===== config.mk =====
export PLATFORM = asap7
export DESIGN_NAME = voice_allocator_flat
export DESIGN_NICKNAME = d
export VERILOG_FILES = /design/src/rtl/voice_allocator_if.sv /design/src/rtl/voice_allocator.sv /design/src/flat_wrapper.sv
export SDC_FILE = /design/constraint.sdc
export NUM_CORES = 1
export LEC_CHECK = 0
export ABC_AREA = 0
export BUFFER_PORTS_ARGS = -buffer_cell BUFx4_ASAP7_75t_R
export CORE_ASPECT_RATIO = 0.7
export CORE_UTILIZATION = 60
export CORNER = BC
export CTS_BUF_LIST = BUFx2_ASAP7_75t_R
export DETAILED_ROUTE_END_ITERATION = 16
export PLACE_DENSITY = 0.8
export REMOVE_ABC_BUFFERS = 1
export SLEW_MARGIN = 20
export SYNTH_ARGS = -nofsm -noshare
export SYNTH_HDL_FRONTEND = slang
export SYNTH_SLANG_ARGS = --single-unit

===== constraint.sdc =====
# times in ps, capacitances in fF
create_clock -name CLK -period 960 [get_ports CLK]
set_clock_uncertainty 15 [all_clocks]
set_input_delay 192 -clock CLK [delete_from_list [all_inputs] [get_ports CLK]]
set_output_delay 192 -clock CLK [all_outputs]
set_load 1 [all_outputs]

===== src/rtl/voice_allocator_if.sv =====
// voice_allocator_if: key switch inputs and voice control outputs of the polyphony allocator
interface voice_allocator_if #(
    parameter int NUM_KEYS   = 15,
    parameter int NUM_VOICES = 4
);
    logic                      ENABLE;
    logic [NUM_KEYS-1:0]       Switch;
    logic [NUM_VOICES-1:0]     VOICE_GATE;
    logic [4*NUM_VOICES-1:0]   VOICE_NOTE;
    logic [NUM_VOICES-1:0]     VOICE_START;
    logic                      VOICE_FULL;
    modport master (output ENABLE, Switch, input VOICE_GATE, VOICE_NOTE, VOICE_START, VOICE_FULL);
    modport slave  (input ENABLE, Switch, output VOICE_GATE, VOICE_NOTE, VOICE_START, VOICE_FULL);
endinterface


===== src/rtl/voice_allocator.sv =====
// voice_allocator: scans keys one per clock, assigns pressed keys to free voices, steals the oldest when full
module voice_allocator #(
    parameter int NUM_KEYS   = 15,
    parameter int NUM_VOICES = 4
) (
    input logic             CLK,
    input logic             RESET_N,
    voice_allocator_if.slave bus
);
    localparam int VW = NUM_VOICES > 1 ? $clog2(NUM_VOICES) : 1;
    typedef enum logic [1:0] {IDLE, ACTIVE, STOLEN} key_t;
    logic [NUM_KEYS-1:0]   sw_meta, sw;
    logic [3:0]            idx, idx_n;
    key_t                  kst [NUM_KEYS];
    key_t                  kst_n [NUM_KEYS];
    logic [VW-1:0]         kv [NUM_KEYS];
    logic [VW-1:0]         kv_n [NUM_KEYS];
    logic [3:0]            age [NUM_VOICES];
    logic [3:0]            age_n [NUM_VOICES];
    logic [3:0]            note [NUM_VOICES];
    logic [3:0]            note_n [NUM_VOICES];
    logic [NUM_VOICES-1:0] gate, gate_n, start, start_n;
    logic [VW-1:0]         free_v, old_v, alloc_v;
    logic                  free_found;
    logic [3:0]            old_age;

    always_ff @(posedge CLK) begin
        if (!RESET_N) begin
            sw_meta <= '0;
            sw      <= '0;
            idx     <= '0;
            gate    <= '0;
            start   <= '0;
            for (int k = 0; k < NUM_KEYS; k++) begin
                kst[k] <= IDLE;
                kv[k]  <= '0;
            end
            for (int v = 0; v < NUM_VOICES; v++) begin
                age[v]  <= '0;
                note[v] <= '0;
            end
        end else begin
            sw_meta <= bus.Switch;
            sw      <= sw_meta;
            idx     <= idx_n;
            kst     <= kst_n;
            kv      <= kv_n;
            age     <= age_n;
            note    <= note_n;
            gate    <= gate_n;
            start   <= start_n;
        end
    end

    always_comb begin
        free_found = 1'b0;
        free_v     = '0;
        for (int v = NUM_VOICES - 1; v >= 0; v--)
            if (!gate[v]) begin
                free_found = 1'b1;
                free_v     = VW'(v);
            end
        // strict greater-than keeps the lowest index on equal ages
        old_v   = '0;
        old_age = age[0];
        for (int v = 1; v < NUM_VOICES; v++)
            if (age[v] > old_age) begin
                old_v   = VW'(v);
                old_age = age[v];
            end
        alloc_v = free_found ? free_v : old_v;
        idx_n   = idx;
        kst_n   = kst;
        kv_n    = kv;
        age_n   = age;
        note_n  = note;
        gate_n  = gate;
        start_n = '0;
        if (!bus.ENABLE) begin
            idx_n  = '0;
            gate_n = '0;
            for (int k = 0; k < NUM_KEYS; k++) kst_n[k] = IDLE;
            for (int v = 0; v < NUM_VOICES; v++) age_n[v] = '0;
        end else begin
            idx_n = (idx == 4'(NUM_KEYS - 1)) ? '0 : idx + 4'd1;
            if (kst[idx] == IDLE && sw[idx]) begin
                for (int v = 0; v < NUM_VOICES; v++)
                    age_n[v] = (VW'(v) == alloc_v) ? '0 :
                               (gate[v] && age[v] != 4'hf) ? age[v] + 4'd1 : age[v];
                if (gate[alloc_v]) kst_n[note[alloc_v]] = STOLEN;
                kst_n[idx]       = ACTIVE;
                kv_n[idx]        = alloc_v;
                gate_n[alloc_v]  = 1'b1;
                note_n[alloc_v]  = idx;
                start_n[alloc_v] = 1'b1;
            end else if (kst[idx] == ACTIVE && !sw[idx]) begin
                gate_n[kv[idx]] = 1'b0;
                age_n[kv[idx]]  = '0;
                kst_n[idx]      = IDLE;
            end else if (kst[idx] == STOLEN && !sw[idx]) begin
                kst_n[idx] = IDLE;
            end
        end
    end

    always_comb begin
        bus.VOICE_GATE  = gate;
        bus.VOICE_START = start;
        bus.VOICE_FULL  = &gate;
        bus.VOICE_NOTE  = '0;
        for (int v = 0; v < NUM_VOICES; v++) bus.VOICE_NOTE[4*v+:4] = note[v];
    end
endmodule

===== src/flat_wrapper.sv =====
// flat-port wrapper written by rule: the top's interface ports become plain ports
module voice_allocator_flat 
#(
    parameter int NUM_KEYS   = 15,
    parameter int NUM_VOICES = 4
)
  (CLK, RESET_N, bus_ENABLE, bus_Switch, bus_VOICE_GATE, bus_VOICE_NOTE, bus_VOICE_START, bus_VOICE_FULL);
  voice_allocator_if #(.NUM_KEYS(NUM_KEYS), .NUM_VOICES(NUM_VOICES)) bus_i ();
  input logic CLK;
  input logic RESET_N;
  input wire logic [$bits(bus_i.ENABLE)-1:0] bus_ENABLE;
  input wire logic [$bits(bus_i.Switch)-1:0] bus_Switch;
  output wire logic [$bits(bus_i.VOICE_GATE)-1:0] bus_VOICE_GATE;
  output wire logic [$bits(bus_i.VOICE_NOTE)-1:0] bus_VOICE_NOTE;
  output wire logic [$bits(bus_i.VOICE_START)-1:0] bus_VOICE_START;
  output wire logic [$bits(bus_i.VOICE_FULL)-1:0] bus_VOICE_FULL;
  assign bus_i.ENABLE = bus_ENABLE;
  assign bus_i.Switch = bus_Switch;
  assign bus_VOICE_GATE = bus_i.VOICE_GATE;
  assign bus_VOICE_NOTE = bus_i.VOICE_NOTE;
  assign bus_VOICE_START = bus_i.VOICE_START;
  assign bus_VOICE_FULL = bus_i.VOICE_FULL;
  voice_allocator #(.NUM_KEYS(NUM_KEYS), .NUM_VOICES(NUM_VOICES)) u_core (.CLK(CLK), .RESET_N(RESET_N), .bus(bus_i));
endmodule

# --- Word-level counts from Yosys, hierarchy flattened ---
# Cells that the tools add are included.
totals:
  wordCells: 183
  output_inout_bits: 25
  register_bits: 134
classes:
  n_bitwise: 19
  order_cmp: 16
  n_eq_ne: 14
  reduce_logical: 27
  addsub: 5
  n_mux: 59
ops:
  columns: ["cell", "count"]
  rows:
  - ["30-bit two-way mux", 6]
  - ["4-bit two-way mux", 16]
  - ["16-bit two-way mux", 2]
  - ["15-bit AND", 2]
  - ["30-bit AND", 1]
  - ["30-bit bitwise mux", 1]
  - ["15-bit NOT", 2]
  - ["30-bit NOT", 1]
  - ["15-bit bitwise OR", 2]
  - ["2-bit two-way mux", 13]
  - ["4-bit by 1-bit adder with 4-bit output (second input constant)", 5]
  - ["16-bit AND", 1]
  - ["2-bit binary-select mux with 4-bit select", 2]
  - ["16-bit bitwise mux", 1]
  - ["2-bit demux with 4-bit select", 2]
  - ["4-bit demux with 2-bit select", 2]
  - ["4-bit inequality test (second input constant)", 4]
  - ["16-bit NOT", 1]
  - ["1-bit logical AND", 13]
  - ["4-bit > comparator", 3]
  - ["3-bit inequality test (second input constant)", 4]
  - ["2-bit AND reduction", 6]
  - ["5-bit greater-or-equal comparator (second input constant)", 2]
  - ["5-bit by 1-bit less-than comparator with 1-bit output (second input constant)", 2]
  - ["other kinds (28)", 46]

# --- Longest topological paths before layout ---
# Gate-level depths: netlist of the first run.
logic_depth:
  ltp_word: 23
  depth_mapped: 16
  mapped_depth_nobuf: 11

# --- Least setup slack after synthesis of the first run ---
# No wires, ideal clock.
synth_path:
  path_type: "register to register"
  from: "register u_core.age[9] in the netlist's numbering"
  to: "register u_core.kst[26] in the netlist's numbering"
  arrival_ps: 345.2
  path_buffers: 2
  path_slack_ps: 592.7
  path_stages_with_launch: 14
  setup_ps: 7.1
  required_time_ps: 937.9
  path_cell_list: "DFFHQNx1 -> INVx4 -> OA211x2 -> AOI211x1 -> OA21x2 -> OR5x1 -> BUFx3 -> AOI211x1 -> AOI211x1 -> BUFx6f -> AO21x2 -> OA22x2 -> OR4x1 -> AO21x2"
synth_via:
  elab_chain_len: 23
  elab_cells_between_ends: 28
  classes_between: "order compare (5); mux (17); bitwise (5); reduce/logical (1)"
synth_rtl:
  columns: ["item", "line", "rtl"]
  rows:
  - ["start, declared", "voice_allocator.sv:18", "logic [3:0] age [NUM_VOICES];"]
  - ["start signal, assigned", "voice_allocator.sv:48", "age <= age_n;"]
  - ["4-bit > comparator", "voice_allocator.sv:67", "if (age[v] > old_age) begin"]
  - ["4-bit two-way mux", "voice_allocator.sv:67", null]
  - ["4-bit > comparator", "voice_allocator.sv:67", null]
  - ["4-bit two-way mux", "voice_allocator.sv:67", null]
  - ["4-bit > comparator", "voice_allocator.sv:67", null]
  - ["2-bit two-way mux (*)", "voice_allocator.sv:67", null]
  - ["2-bit two-way mux (*)", "voice_allocator.sv:71", "alloc_v = free_found ? free_v : old_v;"]
  - ["2-bit NOT with 3-bit output (not written as such)", "voice_allocator.sv:90", "if (gate[alloc_v]) kst_n[note[alloc_v]] = STOLEN;"]
  - ["[... 7 more ...]", null, null]
  - ["2-bit demux with 4-bit select", "voice_allocator.sv:90", null]
  - ["15-bit NOT (no line)", null, null]
  - ["15-bit AND (no line)", null, null]
  - ["30-bit two-way mux (*)", "voice_allocator.sv:90", null]
  - ["30-bit two-way mux (*)", "voice_allocator.sv:86", "if (kst[idx] == IDLE && sw[idx]) begin"]
  - ["30-bit two-way mux (*)", "voice_allocator.sv:79", "if (!bus.ENABLE) begin"]
  - ["15-bit bitwise OR (no line) (*)", null, null]
  - ["30-bit two-way mux (*)", "voice_allocator.sv:86", null]
  - ["end signal, assigned", "voice_allocator.sv:46", "kst <= kst_n;"]
  - ["end, declared", "voice_allocator.sv:14", "key_t kst [NUM_KEYS];"]
# Mark *: on every way between the ends. The rest lies on a longest branch, timed or not. The select of a mux whose other input is x is not followed.
# A chain may end at the register's enable or synchronous reset.

# --- Worst setup path in the final report of the first run ---
layout_path:
  from: "register u_core.idx[0]"
  to: "register u_core.note (netlist bit u_core.bus.VOICE_NOTE[0])"
layout_via:
  elab_chain_len: 7
  elab_cells_between_ends: 10
  classes_between: "mux (6); bitwise (1); reduce/logical (3)"
layout_rtl:
  columns: ["item", "line", "rtl"]
  rows:
  - ["start, declared", "voice_allocator.sv:13", "logic [3:0] idx, idx_n;"]
  - ["start signal, assigned", "voice_allocator.sv:45", "idx <= idx_n;"]
  - ["4-bit NOT with 5-bit output (not written as such)", "voice_allocator.sv:86", null]
  - ["2-bit binary-select mux with 4-bit select", "voice_allocator.sv:86", null]
  - ["2-bit two-way mux (not written as such) (2 in series)", "voice_allocator.sv:86", null]
  - ["2-bit logical NOT", "voice_allocator.sv:86", null]
  - ["1-bit logical AND", "voice_allocator.sv:86", null]
  - ["2-bit AND reduction (no line)", null, null]
  - ["end signal, assigned", "voice_allocator.sv:49", "note <= note_n;"]
  - ["end, declared", "voice_allocator.sv:20", "logic [3:0] note [NUM_VOICES];"]
# Several ways; a longest one is shown, not always the timed one. The select of a mux whose other input is x is not followed.

==> results_dict.tcl, run 1 <==
set metrics [dict create \
    status "finished clean" \
    synth_seq_cells 134 \
    vias 8205 \
    finalSetupViolations 0 \
    cp.arrival_ps 627 \
    max_freq_ghz 1.69 \
    synth_commonest_cells "DFFHQNx1, INVx1, NAND2x1" \
    synth_compound_area_frac 0.298 \
    grt_max_degree 83 \
    grt_pass1_vias 7332 \
    synthAdderAreaFrac 0.00355 \
    cp-end-kind "flip-flop" \
    area_delta_synth_final_pct 3.73 \
    h-tree-depth 4 \
    cts_tree "done" \
    crit_path_start_kind "flip-flop" \
    synth_flop_cell "DFFHQNx1" \
    cts_setup_buffers 0 \
    yosysWarnings 1 \
    drtPass1Iterations 6 \
    grt-ovfl-total 0 \
    drc 0 \
    synthArstFlopShare 0 \
    drive_above_1_share 0.344 \
    crit_fanout 32 \
    wl_per_cell_microns 2.39 \
    rsz0062_at_grt "no" \
    synth_area_sq_um 111 \
    holdCritPathClass "flip-flop to flip-flop" \
    grt_util_all_layers 0.114 \
    highest_layer "M5" \
    synth.avg_cell_area_sq_um 0.125 \
    fp.dieArea_sq_um 244 \
    power.density_nw_per_um2 3230 \
    ys_seq_area_frac 0.352 \
    peakVddDrop_mv 1.98 \
    clock_path_buffers 2 \
    clkTransAtPathRegs_ps 28 \
    synth_comb_area_leader "compound AO/OA/AOI/OAI gates" \
    netlist.area_leader.share 0.352 \
    crit_path_cell_trace "INVx1 -> OA211x2 -> OA33x2 -> OA211x2 -> NAND2x1 -> NOR2x1 -> AND2x2 -> AND3x1 -> NAND2x1 -> OA211x2" \
    required_ps 996 \
    dr_wl_m4_microns 329 \
    die_width_microns 18.3 \
    fill_cells 911 \
    route.m3.wl_microns 1070 \
    cts-root-buf "BUFx2" \
    vias_per_cell 8.37 \
    worstMarginPinSlew_ps 189 \
    wl_m2_microns 900 \
    post-place-ws_ps 390 \
    io_buffers 42 \
    num_antenna_cells 0 \
    yosys.area.top_type "DFFHQNx1" \
    yosys.area_share.simple 0.256 \
    clock-sinks 134 \
    layout.nets 904 \
    critical_path_class "flip-flop to flip-flop" \
    finalCritPeriodShare 0.615 \
    final_max_slew_viol_count 0 \
    first_iter_violations 281 \
    synthXorXnorAreaFrac 0.00289 \
    io_pins 43 \
    crit_top_cell "OA211x2" \
    ant_nets 0 \
    crit_family "simple AND/OR/NAND/NOR gates" \
    slowest_stage "DFFHQNx1" \
    hold_ws_ps 24.0 \
    clkLatencyLatePin_ps 61 \
    start_util 0.619 \
    rows 41 \
    synthTopCellsByArea "DFFHQNx1, OA211x2, NAND2x1" \
    ctsHoldBuffers 0 \
    p_total_w 0.000371 \
    synth_cells 886 \
    dp_hpwl_microns 1700 \
    die_h_microns 13.4 \
    finalHoldViolations 0 \
    fin_ws_ps 369 \
    cts_resized 0 \
    finish.utilization 0.642 \
    yosysMostFrequentCell "DFFHQNx1" \
    globalplace.congestion 0.621 \
    cts_buffers 17 \
    cp_num_buf_inv 1 \
    grt_pass1_wl_microns 3650 \
    ys_types 46 \
    fin_tns_setup_ps 0 \
    min_period_ps 591 \
    leakage_nw 78.1 \
    routed_wl_microns 2350 \
    slowest_delay_ps 114 \
    coreArea_sq_um 179 \
    relSlewSlack 0.410 \
    maxCapViolations 0 \
]
[worst reg2reg max path, stage delays in order (launching register included)]
cell and delay (ps):
DFFHQNx1 114, INVx1 93, OA211x2 58, OA33x2 28, OA211x2 31, NAND2x1 17
NOR2x1 56, AND2x2 74, AND3x1 56, NAND2x1 15, OA211x2 24
[registers in the layout, indices dropped and copies added (netlist names)]
register and flops:
u_core.age 16, u_core.idx 4, u_core.sw 15, u_core.sw_meta 15, u_core.bus.VOICE_GATE 4, u_core.bus.VOICE_START 4, u_core.bus.VOICE_NOTE 16, u_core.kst 30
u_core.kv 30
[power breakdown]
| group | switching [W] | internal (W) |
|---|---|---|
| clock network | 0.0000842 | 0.0000320 |
| logic | 0.0000242 | 0.0000159 |
| registers | 0.00000293 | 0.000212 |
[layer usage]
| layer | global-route usage | up-vias |
|---|---|---|
| M7 | 0 | - |
| M6 | 0 | 0 |
| M5 | 0.0215 | 0 |
| M4 | 0.0332 | 53 |
| M3 | 0.213 | 635 |
| M2 | 0.291 | 4395 |
| M1 | - | 3122 |
[worst paths after layout]
check	start	end	slack, ps	depth (start not counted)
max	u_core.idx[0]$_SDFF_PP0_	u_core.bus.VOICE_NOTE[0]$_SDFFE_PN0P_	369	10
min	u_core.sw_meta[8]$_SDFF_PN0_	u_core.sw[8]$_SDFF_PN0_	24	2
max reg2reg	u_core.idx[0]$_SDFF_PP0_	u_core.bus.VOICE_NOTE[0]$_SDFFE_PN0P_	369	10
min reg2reg	u_core.sw_meta[8]$_SDFF_PN0_	u_core.sw[8]$_SDFF_PN0_	24	2
[area by class of cell]
| type | instances | area [sq um] | share of cell area |
|---|---|---|---|
| Tap cell | 82 | 2.39 | 0.0208 |
| Clock buffer | 17 | 1.24 | 0.0108 |
| Clock inverter | 14 | 1.09 | 0.00950 |
| Inverter | 100 | 4.56 | 0.0397 |
| Timing Repair Buffer | 44 | 4.46 | 0.0388 |
| Multi-Input combinational cell | 589 | 62.3 | 0.541 |
| Sequential cell | 134 | 39.1 | 0.340 |
[logic make-up (layout without fill, tap and decap cells)]
logic type               after synthesis  in the layout
adder cells (fa/ha/maj)                3              3
AND/OR/NAND/NOR                      309            309
flip-flops                           134            134
AO/OA/AOI/OAI                        275            275
XOR/XNOR                               2              2
buffers and inverters                163            175
[cell usage in the layout (no fill, tap or decap), types with 12 or more instances in the layout]
| master | n |
|---|---|
| DFFHQNx1 | 134 |
| INVx1 | 94 |
| NAND2x1 | 82 |
| AND2x2 | 75 |
| OA211x2 | 75 |
| AO21x1 | 51 |
| BUFx4 | 42 |
| OA21x2 | 39 |
| OR3x1 | 34 |
| NOR2x1 | 32 |
| AND3x1 | 30 |
| OR4x1 | 23 |
| AO32x1 | 19 |
| BUFx2 | 17 |
| AOI221x1 | 14 |
| AOI21x1 | 13 |
| OAI21x1 | 12 |
[per-stage QoR]
step | area [sq um] | cells
floorplan | 106 | 823
global placement | 113 | 949
detailed placement | 113 | 949
CTS | 115 | 980
global route | 115 | 980
finish | 115 | 980
Note: power is estimated with default switching activity, not from simulation.
==> inputs of run 2 (changes only) <==
CORE_UTILIZATION = 57   (was 60)
clock period = 510 ps   (was 960 ps; I/O delays follow)
==> run 2 against run 1 <==
Core utilization decreased by 2.0 points. Clock power is 130% higher. First-iteration DRC count shrank 17%. Wire length fell by 2.3%. Total power up 100%. Combinational power grew 98%. Register-to-register slack got worse by 300 ps. Critical path depth rose by 1. Cell area rose by 1.9%. Via count is 0.12% lower. Largest cell class unchanged.
==> results_dict.tcl, run 2 (synthesized netlist as in run 1, its figures left out) <==
set metrics [dict create \
    crit_path_cell_trace "INVx5 -> AND2x4 -> AO32x1 -> OA31x2 -> OR5x1 -> AOI211x1 -> AOI211x1 -> OA21x2 -> AO22x2 -> OR4x1 -> AOI221x1" \
    routed_wl_microns 2290 \
    dp_cells 959 \
    hold_ws_ps 24.0 \
    startpoint "u_core.age[15]$_SDFFE_PN0P_" \
    final_max_slew_viol_count 0 \
    crit_path_start_kind "flip-flop" \
    drc 0 \
    largestRegisters "u_core.kst (30), u_core.kv (30)" \
    dp_hpwl_microns 1590 \
    drive_above_1_share 0.351 \
    max_freq_ghz 2.27 \
    io_pins 43 \
    cts-root-buf "BUFx2" \
    crit_fanout 14 \
    crit_top_cell "AOI211x1" \
    leakage_nw 79.7 \
    coreArea_sq_um 189 \
    finalHoldViolations 0 \
    vias 8195 \
    cts_buffers 17 \
    ctsHoldBuffers 0 \
    critical_path_depth 11 \
    die_h_microns 13.7 \
    cp_num_buf_inv 1 \
    cp-endpoint "u_core.kst[13]$_SDFFE_PN0P_" \
    finish.instance_area_sq_um 117 \
    worstMarginPinSlew_ps 144 \
    clkLatencyLatePin_ps 64 \
    fp.dieArea_sq_um 255 \
    grt-ovfl-total 0 \
    io_buffers 42 \
    ant_nets 0 \
    finalSetupViolations 0 \
    cts_tree "done" \
    vias_per_cell 8.27 \
    die_width_microns 18.7 \
    status "finished clean" \
    start_util 0.588 \
    power.density_nw_per_um2 6350 \
    cts_resized 0 \
    reg2reg_from "u_core.age[15]$_SDFFE_PN0P_" \
    grt_max_degree 83 \
    finalCritPeriodShare 0.862 \
    fill_cells 929 \
    clock_path_buffers 2 \
    min_period_ps 440 \
    area_delta_synth_final_pct 5.74 \
    dr_wl_m4_microns 342 \
    highest_layer "M5" \
    required_ps 545 \
    crit_family "compound AO/OA/AOI/OAI gates" \
    h-tree-depth 4 \
    slowest_stage "DFFHQNx1" \
    first_iter_violations 233 \
    rows 42 \
    peakVddDrop_mv 4.62 \
    cts_setup_buffers 0 \
    holdCritPathClass "flip-flop to flip-flop" \
    layout.cells.non_filler 991 \
    clkTransAtPathRegs_ps 34 \
    grt_pass1_vias 7035 \
    r2r_cells 11 \
    cp-end-kind "flip-flop" \
    r2r_setup_slack_ps 70 \
    drtPass1Iterations 4 \
    placed_area_sq_um 114 \
    critical_path_class "flip-flop to flip-flop" \
    cp.arrival_ps 475 \
    final_cell_mix "DFFHQNx1, INVx1, NAND2x1" \
    final_common_cell "DFFHQNx1" \
    relSlewSlack 0.550 \
    clock-sinks 134 \
    layout.nets 912 \
    rsz0062_at_grt "no" \
    num_antenna_cells 0 \
    r2r-end "u_core.kst[13]$_SDFFE_PN0P_" \
    grt_pass1_wl_microns 3600 \
    wl_m2_microns 957 \
    route.m3.wl_microns 959 \
    slowest_delay_ps 74 \
    maxCapViolations 0 \
    globalplace.congestion 0.596 \
    wl_per_cell_microns 2.31 \
    grt_util_all_layers 0.111 \
]
-- run 2: how the worst min path moves through the flow --
| stage | cells after the start | from | slack, ps | end |
|---|---|---|---|---|
| global route | 2 | u_core.sw_meta[9]$_SDFF_PN0_ | 26 | u_core.sw[9]$_SDFF_PN0_ |
| global placement | 1 | u_core.kst[27]$_SDFFE_PN0P_ | 24 | u_core.kst[27]$_SDFFE_PN0P_ |
| floorplan | 1 | u_core.kst[27]$_SDFFE_PN0P_ | 22 | u_core.kst[27]$_SDFFE_PN0P_ |
| detailed placement | 1 | u_core.kst[27]$_SDFFE_PN0P_ | 23 | u_core.kst[27]$_SDFFE_PN0P_ |
| finish | 2 | u_core.sw_meta[8]$_SDFF_PN0_ | 24 | u_core.sw[8]$_SDFF_PN0_ |
| CTS | 2 | u_core.sw_meta[8]$_SDFF_PN0_ | 24 | u_core.sw[8]$_SDFF_PN0_ |
-- run 2: final cells by class --
type / instances / area, sq um / area share
Tap cell: 84 / 2.45 / 0.0209
Clock inverter: 15 / 2.51 / 0.0214
Multi-Input combinational cell: 589 / 62.3 / 0.531
Inverter: 100 / 4.56 / 0.0389
Clock buffer: 17 / 1.24 / 0.0106
Sequential cell: 134 / 39.1 / 0.333
Timing Repair Buffer: 52 / 5.22 / 0.0445
-- run 2: worst register-to-register path, delay by kind of cell, from the launching register on --
kind	cells	stage delay, ps
compound gates	7	222
buf+inv	1	15
flops	1	74
simple gates	3	101
-- run 2: where the power goes --
part            total, W  switching (W)  internal [W]  leakage (nW)
logic          0.0000792      0.0000481     0.0000310          55.6
clock network   0.000263       0.000189     0.0000745          2.12
registers       0.000403     0.00000315      0.000400          22.0
total           0.000745       0.000240      0.000505          79.7
-- run 2: layer usage --
layer  up-vias  GRT usage
M1        3139          -
M3         643      0.187
M2        4360      0.302
M7           -          0
M5           0     0.0191
M6           0          0
M4          53     0.0387
-- run 2: stage by stage --
stage / setup WS, ps / utilization / TNS (ps) / power (W)
5_1_grt: 60.0 / 0.622 / 0 / 0.000764
3_5_place_dp: 84.5 / 0.602 / 0 / 0.000496
3_3_place_gp: 85.9 / 0.602 / 0 / 0.000496
6_report: 70.2 / 0.622 / 0 / 0.000745
2_1_floorplan: -37.4 / - / -1054 / 0.000476
4_1_cts: 77.2 / 0.622 / 0 / 0.000745
==> inputs of run 3 (changes only) <==
REMOVE_ABC_BUFFERS = default   (was 1)
==> run 3 against run 2 <==
Worst setup slack improved by 2.3 ps. Maximum frequency increased by 0.52%. Combinational power decreased by 1%. Largest cell class unchanged. Clock power decreased by 11%. Sequential power about the same. Cell area decreased by 1.3%.
==> results_dict.tcl, run 3 (synthesized netlist as in run 1, its figures left out) <==
set metrics [dict create \
    hold_ws_ps 24.9 \
    cts_buffers 17 \
    crit_path_start_kind "flip-flop" \
    placed_area_sq_um 113 \
    final_max_slew_viol_count 0 \
    finalSetupViolations 0 \
    clkTransAtPathRegs_ps 29 \
    finalCritPeriodShare 0.858 \
    cts_tree "done" \
    grt_util_all_layers 0.109 \
    final_cell_mix "DFFHQNx1, INVx1, NAND2x1" \
    finish.utilization 0.614 \
    cts-root-buf "BUFx2" \
    cp_num_buf_inv 1 \
    die_width_microns 18.7 \
    grt-ovfl-total 0 \
    critical_path_depth 11 \
    status "finished clean" \
    routed_wl_microns 2260 \
    rsz0062_at_grt "no" \
    crit_top_cell "AOI211x1" \
    slowest_stage "DFFHQNx1" \
    clkLatencyLatePin_ps 63 \
    crit_path_cell_trace "INVx5 -> AND2x4 -> AO32x1 -> OA31x2 -> OR5x1 -> AOI211x1 -> AOI211x1 -> OA21x2 -> AO22x2 -> OR4x1 -> AOI221x1" \
    crit_family "compound AO/OA/AOI/OAI gates" \
    cts_setup_buffers 0 \
    coreArea_sq_um 189 \
    grt_pass1_vias 7043 \
    r2r_cells 11 \
    clock_path_buffers 2 \
    drive_above_1_share 0.348 \
    peakVddDrop_mv 3.10 \
    crit_fanout 14 \
    rows 42 \
    r2r-end "u_core.kst[23]$_SDFFE_PN0P_" \
    vias 8143 \
    min_period_ps 438 \
    dp_hpwl_microns 1570 \
    io_buffers 42 \
    cp-endpoint "u_core.kst[23]$_SDFFE_PN0P_" \
    cts_resized 0 \
    max_freq_ghz 2.29 \
    slowest_delay_ps 74 \
    die_h_microns 13.7 \
    num_antenna_cells 0 \
    startpoint "u_core.age[15]$_SDFFE_PN0P_" \
    cp-end-kind "flip-flop" \
    io_pins 43 \
    globalplace.congestion 0.602 \
    vias_per_cell 8.25 \
    finish.instance_area_sq_um 116 \
    drc 0 \
    reg2reg_from "u_core.age[15]$_SDFFE_PN0P_" \
    area_delta_synth_final_pct 4.36 \
    syn-num-nets 904 \
    finalHoldViolations 0 \
    fp.dieArea_sq_um 255 \
    ctsHoldBuffers 0 \
    worstMarginPinSlew_ps 128 \
    required_ps 544 \
    cp.arrival_ps 472 \
    grt_pass1_wl_microns 3530 \
    leakage_nw 79.0 \
    clock-sinks 134 \
    r2r_setup_slack_ps 72 \
    critical_path_class "flip-flop to flip-flop" \
    start_util 0.588 \
    drtPass1Iterations 4 \
    largestRegisters "u_core.kst (30), u_core.kv (30)" \
    maxCapViolations 0 \
    final_common_cell "DFFHQNx1" \
    wl_per_cell_microns 2.29 \
    h-tree-depth 4 \
    relSlewSlack 0.599 \
    power.density_nw_per_um2 6180 \
    ant_nets 0 \
    first_iter_violations 196 \
    fill_cells 966 \
    grt_max_degree 83 \
    fin_tns_setup_ps 0 \
    holdCritPathClass "flip-flop to flip-flop" \
    layout.nets 908 \
]
[run 3: changes by cell type in the layout (fill, tap and decap cells not counted), sizes merged]
cell / delta
BUF: -4
CKINVDC: -4
INV: +4
[run 3: power by group]
part / internal (W) / total [W] / switching [W]
combinational: 0.0000301 / 0.0000783 / 0.0000481
clock: 0.0000652 / 0.000235 / 0.000170
sequential: 0.000399 / 0.000402 / 0.00000283
[run 3: stage by stage]
stage               power, W  cells  setup slack [ps]
finish              0.000715    987              72.4
global route        0.000732    987              59.7
CTS                 0.000715    987              78.1
detailed placement  0.000495    955              83.9
global placement    0.000495    955              91.1
floorplan           0.000484    886               143
[run 3: worst min-delay path by stage]
| stage | cells after the start | endpoint | start |
|---|---|---|---|
| finish | 1 | u_core.kst[27]$_SDFFE_PN0P_ | u_core.kst[27]$_SDFFE_PN0P_ |
| global route | 1 | u_core.kst[9]$_SDFFE_PN0P_ | u_core.kst[9]$_SDFFE_PN0P_ |
| CTS | 1 | u_core.kst[27]$_SDFFE_PN0P_ | u_core.kst[27]$_SDFFE_PN0P_ |
| detailed placement | 1 | u_core.kst[17]$_SDFFE_PN0P_ | u_core.kst[17]$_SDFFE_PN0P_ |
| global placement | 1 | u_core.kst[27]$_SDFFE_PN0P_ | u_core.kst[27]$_SDFFE_PN0P_ |
| floorplan | 1 | u_core.kst[27]$_SDFFE_PN0P_ | u_core.kst[27]$_SDFFE_PN0P_ |
[run 3: cell type report]
class	instances	area (sq um)	area share
clock buffer	17	1.24	0.0107
clock inverter	15	1.33	0.0115
inverter	100	4.56	0.0394
multi-input combinational	589	62.3	0.538
sequential	134	39.1	0.337
tap	84	2.45	0.0212
timing repair buffer	48	4.87	0.0421
[run 3: routing by layer]
metal,global-route usage,vias up,wire [microns]
M6,0,0,1
M5,0.0163,2,28
M2,0.286,4365,944
M7,0,-,0
M1,-,3131,-
M4,0.0439,48,313
M3,0.189,597,973
